===== config.mk =====
export PLATFORM = ihp-sg13g2
export DESIGN_NAME = if_stage
export DESIGN_NICKNAME = d
export VERILOG_FILES = /design/src/rtl/if_stage.sv
export SDC_FILE = /design/constraint.sdc
export NUM_CORES = 1
export LEC_CHECK = 0
export ABC_CLOCK_PERIOD_IN_PS = 1250
export BUFFER_PORTS_ARGS = -buffer_cell sg13g2_buf_2
export CAP_MARGIN = 10
export CORE_AREA = 18 18 209 212
export CTS_CLUSTER_DIAMETER = 40
export CTS_CLUSTER_SIZE = 8
export DETAILED_ROUTE_END_ITERATION = 7
export DIE_AREA = 0 0 227 230
export PLACE_DENSITY = 0.65
export SYNTH_ARGS = -nofsm -noshare
export SYNTH_HDL_FRONTEND = slang
export SYNTH_SLANG_ARGS = --single-unit

===== constraint.sdc =====
create_clock -name clk -period 1.25 [get_ports clk]
set_input_delay 0.25 -clock clk [delete_from_list [all_inputs] [get_ports clk]]
set_output_delay 0.25 -clock clk [all_outputs]
set_load 0.02 [all_outputs]

===== src/rtl/if_stage.sv =====
// Instruction fetch stage: a PC register driving a combinational instruction memory,
// with a one-entry output register, a valid/ready handshake to decode and a redirect flush.
module if_stage #(
  parameter logic [31:0] RESET_PC = 32'h0000_0000
) (
  input  logic        clk,
  input  logic        rst,
  output logic [31:0] imem_addr,
  input  logic [31:0] imem_inst,
  input  logic        redirect_valid,
  input  logic [31:0] redirect_target,
  output logic        out_valid,
  input  logic        out_ready,
  output logic [31:0] out_inst,
  output logic [31:0] out_pc,
  output logic [31:0] out_pc4,
  output logic [31:0] fetch_count
);

  typedef enum logic [0:0] {
    S_EMPTY = 1'b0,
    S_FULL  = 1'b1
  } state_e;

  state_e      state_q, state_d;
  logic [31:0] pc_q, pc_d;
  logic [31:0] inst_q, inst_d;
  logic [31:0] opc_q, opc_d;
  logic [31:0] opc4_q, opc4_d;
  logic [31:0] cnt_q, cnt_d;
  logic        xfer_s;
  logic        load_s;
  logic [31:0] pc_plus4_s;

  // Next-state, next-PC and output-register computation.
  always_comb begin
    state_d    = state_q;
    pc_d       = pc_q;
    inst_d     = inst_q;
    opc_d      = opc_q;
    opc4_d     = opc4_q;
    cnt_d      = cnt_q;
    load_s     = 1'b0;
    pc_plus4_s = pc_q + 32'd4;
    xfer_s     = (state_q == S_FULL) && out_ready;

    // A transfer counts even in a redirect cycle.
    if (xfer_s) begin
      cnt_d = cnt_q + 32'd1;
    end else begin
      cnt_d = cnt_q;
    end

    if (redirect_valid) begin
      state_d = S_EMPTY;
      pc_d    = redirect_target & 32'hFFFF_FFFC;
    end else begin
      case (state_q)
        S_EMPTY: load_s = 1'b1;
        S_FULL: begin
          if (out_ready) begin
            load_s = 1'b1;
          end else begin
            load_s = 1'b0;
          end
        end
        default: begin
          state_d = S_EMPTY;
          load_s  = 1'b0;
        end
      endcase

      if (load_s) begin
        state_d = S_FULL;
        inst_d  = imem_inst;
        opc_d   = pc_q;
        opc4_d  = pc_plus4_s;
        pc_d    = pc_plus4_s;
      end else begin
        pc_d = pc_q;
      end
    end
  end

  // State and datapath registers with synchronous reset.
  always_ff @(posedge clk) begin
    if (rst) begin
      state_q <= S_EMPTY;
      pc_q    <= RESET_PC;
      inst_q  <= 32'd0;
      opc_q   <= 32'd0;
      opc4_q  <= 32'd0;
      cnt_q   <= 32'd0;
    end else begin
      state_q <= state_d;
      pc_q    <= pc_d;
      inst_q  <= inst_d;
      opc_q   <= opc_d;
      opc4_q  <= opc4_d;
      cnt_q   <= cnt_d;
    end
  end

  assign imem_addr   = pc_q;
  assign out_valid   = (state_q == S_FULL);
  assign out_inst    = inst_q;
  assign out_pc      = opc_q;
  assign out_pc4     = opc4_q;
  assign fetch_count = cnt_q;

endmodule


* Yosys cells after proc, flatten, opt, wreduce, memory -nomap -nowiden
Index checks and enable logic that the tools add are counted.
** Storage, ports and cells
- Bits in registers :: 161
- Bits of input ports :: 68
- Output and inout bits :: 161
- Logic and storage cells :: 20
** Operators by class
- $add $sub $neg :: 2
- Muxes and demuxes :: 5
- Bitwise gates (word level) :: 2
- Reduce and logical (&&, ||, !) cells :: 4
** Operators with widths (number)
- 2-to-1 mux 32 bit :: 2
- adder 32 x 1 -> 32 bit (second input constant) :: 1
- adder 32 x 3 -> 32 bit (second input constant) :: 1
- 2-to-1 mux 1 bit :: 2
- inverter 1 bit :: 2
- one-hot mux 1 bit (2 select lines) :: 1
- AND reduction 2 bit :: 1
- nonzero test 2 bit :: 1
- OR reduction 2 bit :: 1
- logical AND 1 bit :: 1

* Longest topological paths before layout
Gate-level depths: netlist of the first run.
- Word-level depth :: 5
- Depth in mapped cells :: 8
- Depth with buffers taken out :: 5

* Least setup slack after synthesis of the first run
No wires, ideal clock.
- Kind :: register to register
- Start point :: register pc_q[4], in the netlist imem_addr[4]
- End point :: register pc_q[21], in the netlist imem_addr[21]
- Setup time :: 0.130 ns
- Arrival time :: 1.294 ns
- Required time :: 1.120 ns
- Path slack :: -0.174 ns
- Stages on the path, launching flop included :: 9
- Path buffers :: 3
- Period minus slack after synthesis :: 1.424 ns
- Path through :: dfrbpq_1 -> buf_8 -> nand4_1 -> buf_4 -> or4_1 -> buf_4 -> or4_1 -> mux2_1 -> nor3_1
** On the way
- Word-level cells in the longest chain between the ends :: 3
** RTL lines
- from (decl) :: RTL line 26 : logic [31:0] pc_q, pc_d;
- from (signal assigned) :: RTL line 96 : pc_q <= pc_d;
- adder 32 x 3 -> 32 bit :: RTL line 44 : pc_plus4_s = pc_q + 32'd4;
- 2-to-1 mux 32 bit :: RTL line 73 : if (load_s) begin
- 2-to-1 mux 32 bit :: RTL line 54 : if (redirect_valid) begin
Every way passes these cells. The select of a mux whose other input is x is not followed.
A chain may end at the register's enable or synchronous reset.

* Worst setup path after layout of the first run
- Start point :: register pc_q[4], in the netlist imem_addr[4]
- End point :: register pc_q[28], in the netlist imem_addr[28]
The elaborated chain is that of the path after synthesis.

==> results.json, run 1 <==
{
  "die_x_um": 227,
  "period_needed_ns": 1.34,
  "report.final.hold_viol_count": 0,
  "n_antenna_cell": 0,
  "synth_area_leaders": "dfrbpq_1 53%, nand2_1 8.4%, a21oi_1 6.5%",
  "cts.sinks": 155,
  "synth_area_per_cell_um2": 16.4,
  "io_pins": 229,
  "utilization": 0.565,
  "placed_area_mm2": 0.0187,
  "skew_ns": 0.0138,
  "core_mm2": 0.0367,
  "synth_warnings": 1,
  "synth_most_common_cell": "nand2_1",
  "dp_hpwl_um": 27300,
  "r2r_start": "imem_addr[4]",
  "pwr-share-seq": 0.515,
  "status": "finished with violations",
  "crit_arrival_ns": 1.60,
  "reg2reg_slack_ns": -0.09,
  "syn2layout_area_growth_pct": 45.3,
  "clkLatencyLatePin_ns": 0.38,
  "ant_nets": 0,
  "fillers": 2095,
  "max_freq_mhz": 745,
  "portBuffers": 220,
  "yosysTopAreaCellShare": 0.531,
  "holdCritPathClass": "in -> reg",
  "clk_pin_slew_worst_paths_ns": 0.03,
  "ctsRootBufferMaster": "buf_8",
  "crit_start": "imem_addr[4]",
  "maxCapViolations": 0,
  "dp_slack_ns": -0.125,
  "rsz0062_at_grt": "true",
  "p_sw_mw": 2.45,
  "dieArea_mm2": 0.0522,
  "cp-start-kind": "flop",
  "min_period_over_period": 1.07,
  "vias_per_cell": 5.07,
  "path_max_fanout": 7,
  "finalMaxSlewViolations": 0,
  "ys_types": 32,
  "drtIter0Drc": 249,
  "antenna_found_initial": 0,
  "required_ns": 1.51,
  "switching_share": 0.179,
  "layout-drive-gt1-share": 0.277,
  "grt_usage": 0.0856,
  "cts_tree": "done",
  "htreeDepth": 5,
  "power_density_mw_per_mm2": 661,
  "p_leak_nw": 1120,
  "grt_overflow": 0,
  "drc_errors": 0,
  "synth_seq_cells": 155,
  "ys_seq_area_frac": 0.531,
  "first_pass_iters": 4,
  "start_util": 0.389,
  "vias": 7305,
  "grt_max_degree": 17,
  "tapCellCount": 0,
  "worstSetupEndpoint": "imem_addr[28]",
  "cp-end-kind": "flop",
  "grt_pass1_vias": 7528,
  "slew_headroom": 0.904,
  "wl_um": 34400,
  "fin_ws_ns": -0.0925,
  "final_area_mm2": 0.0208,
  "clkPwrFrac": 0.405,
  "grt_pass1_wl_um": 51500,
  "final_nets": 1505,
  "vdd_drop_max_mv": 24.3,
  "gp_congestion": 0.528,
  "synth_cells": 870,
  "fin_tns_setup_ns": -0.928,
  "synth_ff_type": "dfrbpq_1",
  "worst_pin_slew_ns": 0.240,
  "synth_common_cells": "165 x nand2_1, 155 x dfrbpq_1, 102 x a21oi_1",
  "failed_checks": "fanout limit, setup timing",
  "setup_violations": 26,
  "rows": 51,
  "yosysTopAreaCell": "dfrbpq_1",
  "reg2reg_to": "imem_addr[28]",
  "clk_path_buf_depth": 3,
  "cts-buffers-inserted": 49,
  "cell_internal_pwr_mw": 11.3,
  "syn_area_mm2": 0.0143,
  "critical_path_class": "reg -> reg",
  "power_frac_comb": 0.081,
  "die_h_um": 230,
  "wl_per_cell_um": 23.9,
  "drv_fanout": 1,
  "r2r_cells": 7
}
==> registers in the layout (all words and copies together), names as in the netlist <==
name and count:
out_pc4 30, imem_addr 30, out_inst 32, out_pc 30, out_valid 1, fetch_count 32
==> per-layer routing <==
layer / GRT usage / part of all wire / routed length (um)
Metal5: 0 / 0.00017 / 6
Metal4: 0 / 0.0084 / 288
Metal3: 0.141 / 0.45 / 15700
Metal2: 0.209 / 0.54 / 18500
==> through the flow <==
step	std cells	hold WS [ns]	total power, mW
2_1_floorplan	1029	0.334	7.69
3_3_place_gp	1352	0.282	8.20
3_5_place_dp	1353	0.285	8.21
4_1_cts	1416	0.00520	13.8
5_1_grt	1442	0.000704	14.2
6_report	1442	0.0445	13.7
==> critical path: stages, from the launching register on <==
cell and delay [ns]:
dfrbpq_2 0.18, nand4_1 0.17, or4_1 0.28, buf_8 0.11, buf_8 0.08, nor4_2 0.15, or3_1 0.13, and4_1 0.14
==> layout by cell type, fill, tap and decap left out, drive strengths merged <==
cell type	count
xnor2	24
nand2b	10
tielo	6
and2	10
a21oi	102
tiehi	155
o21ai	31
nor4	17
inv	16
or3	8
and4	10
dfrbpq	155
and3	5
xor2	42
buf	489
a21o	1
mux2	6
nand3	42
nor3	27
nor2	78
nand2	165
nand4	22
or2	2
a221oi	1
nor2b	9
nand3b	3
or4	4
dlygate4sd3	2
==> logic make-up (layout without fill, tap and decap cells) <==
group	Yosys count	in the layout	share of synthesized area
xor gates and xnor gates	66	66	0.0670
buffers and inverters	94	507	0.0532
DFF	155	155	0.531
and+or+nand+nor	412	412	0.254
other	2	161	0.00102
muxes	6	6	0.00762
AOI/OAI and AO/OA	135	135	0.0863
==> worst min path at each step <==
stage / start / end / slack [ns] / cells after the start
6_report: imem_inst[15] / out_inst[15] / 0.04 / 3
5_1_grt: imem_inst[24] / out_inst[24] / 0.0007 / 3
4_1_cts: imem_inst[30] / out_inst[30] / 0.005 / 3
3_5_place_dp: out_inst[31] / out_inst[31] / 0.29 / 2
3_3_place_gp: out_pc[29] / out_pc[29] / 0.28 / 2
2_1_floorplan: fetch_count[29] / fetch_count[29] / 0.33 / 2
==> cell type report <==
class | count | area, um^2 | area share
clock inverter | 5 | 27.2 | 0.00131
clock buffer | 51 | 1520 | 0.0731
timing repair buffer | 440 | 4320 | 0.208
sequential | 155 | 7620 | 0.367
multi-input combinational | 619 | 6050 | 0.291
inverter | 11 | 59.9 | 0.00288
tie | 161 | 1170 | 0.0563
==> power by group through the flow <==
| stage | sequential (mW) | combinational (mW) | clock [mW] |
|---|---|---|---|
| after floorplan | 7.24 | 0.453 | 0 |
| after global placement | 7.11 | 1.09 | 0 |
| after detailed placement | 7.12 | 1.09 | 0 |
| after CTS | 7.06 | 1.10 | 5.62 |
| after global routing | 7.08 | 1.22 | 5.88 |
| final | 7.06 | 1.11 | 5.55 |
==> timing repair <==
| item | 4_1_cts | 5_1_grt |
|---|---|---|
| gates resized for setup | 7 | 41 |
| hold buffers | 0 | 2 |
| hold endpoints to repair | 0 | 2 |
| setup buffers | 7 | 25 |
| pin swaps | 9 | 37 |
| endpoints found under the setup margin | 33 | 64 |
No activity file was read; power rests on OpenSTA's default activity.
==> run 2: changes to the inputs <==
--- a/config.mk
+++ b/config.mk
@@ -13,6 +13,7 @@
 export CTS_CLUSTER_SIZE = 8
 export DETAILED_ROUTE_END_ITERATION = 7
 export DIE_AREA = 0 0 227 230
+export HOLD_SLACK_MARGIN = 0.05
 export PLACE_DENSITY = 0.65
 export SYNTH_ARGS = -nofsm -noshare
 export SYNTH_HDL_FRONTEND = slang
==> results.json, run 2 (synthesized netlist as in run 1, its figures left out) <==
{
  "htreeDepth": 5,
  "cp-start-kind": "flop",
  "vias": 7488,
  "final_area_mm2": 0.0213,
  "fillers": 2026,
  "utilization": 0.581,
  "slowest_stage": "or4_1",
  "ant_nets": 0,
  "layout.cells.most_common": "buf_2",
  "power_density_mw_per_mm2": 647,
  "clk_pin_slew_worst_paths_ns": 0.03,
  "crit_buf_inv": 2,
  "slowest_delay_ns": 0.28,
  "setup_violations": 26,
  "p_leak_nw": 1100,
  "grt_usage": 0.0883,
  "clkLatencyLatePin_ns": 0.38,
  "cp_common_cell": "buf_8",
  "power_mw": 13.8,
  "core_mm2": 0.0367,
  "start_util": 0.389,
  "final_nets": 1540,
  "placed_area_mm2": 0.0187,
  "rows": 51,
  "status": "finished with violations",
  "r2r_cells": 7,
  "required_ns": 1.51,
  "rsz0062_at_grt": "true",
  "path_max_fanout": 7,
  "antenna_found_initial": 0,
  "drtIter0Drc": 316,
  "failed_checks": "fanout limit, setup timing",
  "drv_fanout": 1,
  "grt_pass1_vias": 7697,
  "whs_endpoint": "imem_addr[9]",
  "dieArea_mm2": 0.0522,
  "max_freq_mhz": 746,
  "cts-buffers-inserted": 49,
  "grt_pass1_wl_um": 53100,
  "grt_max_degree": 17,
  "clk_path_buf_depth": 3,
  "wl_um": 35500,
  "portBuffers": 220,
  "reg2reg_slack_ns": -0.09,
  "holdCritPathClass": "in -> reg",
  "die_x_um": 227,
  "whs_path_depth": 3,
  "path_delay_family": "simple AND/OR/NAND/NOR gates",
  "worstPathCellList": "nand4_1 > or4_1 > buf_8 > buf_8 > nor4_2 > or3_1 > and4_1",
  "r2r_start": "imem_addr[5]",
  "holdWs_ns": 0.0602,
  "holdCritStartpoint": "redirect_target[9]",
  "n_antenna_cell": 0,
  "maxCapViolations": 0,
  "vdd_drop_max_mv": 24.3,
  "layout-drive-gt1-share": 0.271,
  "gp_congestion": 0.528,
  "fin_tns_setup_ns": -0.909,
  "io_pins": 229,
  "fin_cells": 1477,
  "crit_arrival_ns": 1.60,
  "dp_slack_ns": -0.125,
  "cts.sinks": 155,
  "wl_per_cell_um": 24.0,
  "first_pass_iters": 5,
  "syn2layout_area_growth_pct": 49.3,
  "drc_errors": 0,
  "cts_tree": "done",
  "worst_pin_slew_ns": 0.240,
  "finalMaxSlewViolations": 0,
  "period_needed_ns": 1.34,
  "cp-end-kind": "flop",
  "ctsRootBufferMaster": "buf_8",
  "final_cell_mix": "263 x buf_2, 160 x nand2_1, 155 x tiehi",
  "dpl.cell_count": 1353,
  "slew_headroom": 0.904,
  "die_h_um": 230,
  "tapCellCount": 0,
  "min_period_over_period": 1.07,
  "vias_per_cell": 5.07,
  "critical_path_class": "reg -> reg",
  "report.final.hold_viol_count": 0,
  "skew_ns": 0.0138,
  "reg2reg_to": "imem_addr[28]",
  "fin_ws_ns": -0.0901,
  "dp_hpwl_um": 27300,
  "grt_overflow": 0
}
run 2: final cells by class:
cell class                      instances  area (um^2)  area share
Tie cell                              161         1170      0.0548
Timing Repair Buffer                  475         4890       0.229
Inverter                               11         59.9     0.00281
Multi-Input combinational cell        619         6050       0.283
Clock buffer                           51         1520      0.0712
Sequential cell                       155         7620       0.357
Clock inverter                          5         27.2     0.00128
run 2: repair_timing:
action / 4_1_cts / 5_1_grt
setup buffers: 7 / 25
pin swaps: 9 / 37
endpoints found under the hold margin: 37 / 0
hold buffers: 37 / 0
setup endpoints to repair: 33 / 64
resized for setup: 7 / 41
run 2: how the worst max path moves through the flow:
stage,startpoint,endpoint,slack [ns],cells past startpoint
after floorplan,imem_addr[7],imem_addr[21],-0.09,8
after global placement,imem_addr[16],out_pc4[31],-0.10,7
after detailed placement,imem_addr[16],imem_addr[28],-0.12,7
after CTS,imem_addr[12],imem_addr[31],-0.10,7
after global routing,imem_addr[15],out_pc4[29],-0.21,6
final,imem_addr[5],imem_addr[28],-0.09,7
run 2: layer usage:
metal	GRT usage	vias up	routed length, um
Metal4	0	0	322
Metal1	-	4081	-
Metal3	0.143	83	16000
Metal2	0.219	3324	19200
Metal5	0	-	0
run 2: worst register-to-register path: cells and delay by family, from the launching register on:
family	cells	stage delay, ns
buf+inv	2	0.19
flops	1	0.18
simple gates	5	0.87
run 2: where the power goes:
part           internal (mW)  total [mW]  switching [mW]
clock                   3.82        5.55            1.73
combinational          0.518        1.18           0.666
sequential              6.99        7.06          0.0756
total                   11.3        13.8            2.47
==> run 3: changes to the inputs <==
==> constraint.sdc (replaced) <==
create_clock -name clk -period 1.25 [get_ports clk]
set_input_delay 0 -clock clk [delete_from_list [all_inputs] [get_ports clk]]
set_output_delay 0 -clock clk [all_outputs]
set_load 0.02 [all_outputs]
==> results.json, run 3 (synthesized netlist as in run 1, its figures left out) <==
{
  "status": "finished with violations",
  "failed_checks": "fanout limit, setup timing",
  "htreeDepth": 5,
  "whs_path_depth": 4,
  "finalMaxSlewViolations": 0,
  "final_nets": 1535,
  "die_h_um": 230,
  "reg2reg_slack_ns": -0.09,
  "worstPathCellList": "nand4_1 > or4_1 > buf_4 > nor4_2 > buf_8 > and4_1 > or3_1",
  "dpl.cell_count": 1330,
  "slowest_delay_ns": 0.25,
  "vias": 7554,
  "critical_path_class": "reg -> reg",
  "min_period_over_period": 1.07,
  "p_sw_mw": 2.47,
  "cts_tree": "done",
  "first_pass_iters": 4,
  "power_mw": 13.8,
  "whs_endpoint": "out_inst[21]",
  "ant_nets": 0,
  "portBuffers": 220,
  "clkLatencyLatePin_ns": 0.38,
  "fin_ws_ns": -0.0916,
  "max_freq_mhz": 745,
  "power_frac_comb": 0.085,
  "crit_buf_inv": 2,
  "cp.depth": 7,
  "final_cell_mix": "256 x buf_2, 162 x nand2_1, 155 x tiehi",
  "rsz0062_at_grt": "true",
  "start_util": 0.389,
  "path_delay_family": "simple AND/OR/NAND/NOR gates",
  "period_needed_ns": 1.34,
  "maxCapViolations": 0,
  "cp-start-kind": "flop",
  "wl_um": 36700,
  "ctsRootBufferMaster": "buf_8",
  "slew_headroom": 0.893,
  "utilization": 0.580,
  "power_density_mw_per_mm2": 648,
  "vias_per_cell": 5.12,
  "cell_internal_pwr_mw": 11.3,
  "die_x_um": 227,
  "layout.cells.most_common": "buf_2",
  "grt_usage": 0.0915,
  "fin_cells": 1474,
  "cts.sinks": 155,
  "clk_path_buf_depth": 3,
  "switching_share": 0.179,
  "required_ns": 1.50,
  "n_antenna_cell": 0,
  "holdCritPathClass": "in -> reg",
  "r2r_start": "imem_addr[9]",
  "core_mm2": 0.0367,
  "wl_per_cell_um": 24.9,
  "drv_fanout": 1,
  "crit_arrival_ns": 1.59,
  "dp_hpwl_um": 27700,
  "p_leak_nw": 1110,
  "cts-buffers-inserted": 49,
  "syn2layout_area_growth_pct": 49.1,
  "report.final.hold_viol_count": 0,
  "holdCritStartpoint": "imem_inst[21]",
  "clk_pin_slew_worst_paths_ns": 0.03,
  "tapCellCount": 0,
  "antenna_found_initial": 0,
  "reg2reg_to": "imem_addr[30]",
  "cp-end-kind": "flop",
  "setup_violations": 21,
  "drc_errors": 0,
  "clkPwrFrac": 0.403,
  "layout-drive-gt1-share": 0.259,
  "drtIter0Drc": 375,
  "grt_max_degree": 17,
  "vdd_drop_max_mv": 9.27,
  "rows": 51,
  "slowest_stage": "or4_1",
  "grt_pass1_wl_um": 54500,
  "gp_congestion": 0.526,
  "skew_ns": 0.0172,
  "io_pins": 229,
  "path_max_fanout": 7,
  "r2r_cells": 7,
  "grt_overflow": 0,
  "grt_pass1_vias": 7613,
  "worst_pin_slew_ns": 0.269,
  "pwr-share-seq": 0.512,
  "dieArea_mm2": 0.0522
}
[run 3: metal layers]
layer	up-vias	global-route usage	wire length, um
Metal5	-	0	0
Metal4	0	0	499
Metal3	108	0.147	16500
Metal2	3368	0.228	19700
Metal1	4078	-	-
[run 3: final cells by class]
cell class              count  area (um^2)
fillers                  1984        15400
flip-flops and latches    155         7620
multi-input cells         619         6040
repair buffers            470         4860
clock buffers              53         1530
tie cells                 161         1170
inverters                  11         59.9
clock inverters             5         27.2
[run 3: timing repair]
action                                  CTS  global route
setup buffers                             5            17
resized for setup                         8            42
endpoints found under the setup margin   18            64
pin swaps                                13            36
hold buffers                             65             0
endpoints found under the hold margin    73             0
[run 3: power by group through the flow]
stage	logic [mW]	clock network (mW)	registers, mW
global placement	1.02	0	7.12
floorplan	0.453	0	7.24
finish	1.18	5.57	7.07
CTS	1.16	5.65	7.07
global route	1.29	5.91	7.09
detailed placement	1.02	0	7.12
[run 3: through the flow]
step	instance area, um^2	setup TNS [ns]	hold WS [ns]	setup WS (ns)
2_1_floorplan	15600	-0.446	0.106	-0.0882
3_3_place_gp	18300	0	0.172	0.00422
3_5_place_dp	18300	-0.143	0.175	-0.0208
4_1_cts	21000	-0.304	0.146	-0.0474
5_1_grt	21300	-3.45	0.124	-0.159
6_report	21300	-0.885	0.168	-0.0916
[run 3: worst max-delay path by stage]
stage,from,end,slack (ns)
CTS,imem_addr[13],imem_addr[30],-0.05
finish,imem_addr[9],imem_addr[30],-0.09
global route,imem_addr[9],imem_addr[25],-0.16
floorplan,imem_addr[7],imem_addr[21],-0.09
detailed placement,imem_addr[8],out_pc4[27],-0.02
global placement,imem_addr[5],imem_addr[16],0.004
[run 3: worst reg2reg max path: cells and delay by family, from the launching register on]
family / cells / stage delay [ns]
flip-flops: 1 / 0.19
AND/OR/NAND/NOR: 5 / 0.80
buffers and inverters: 2 / 0.23
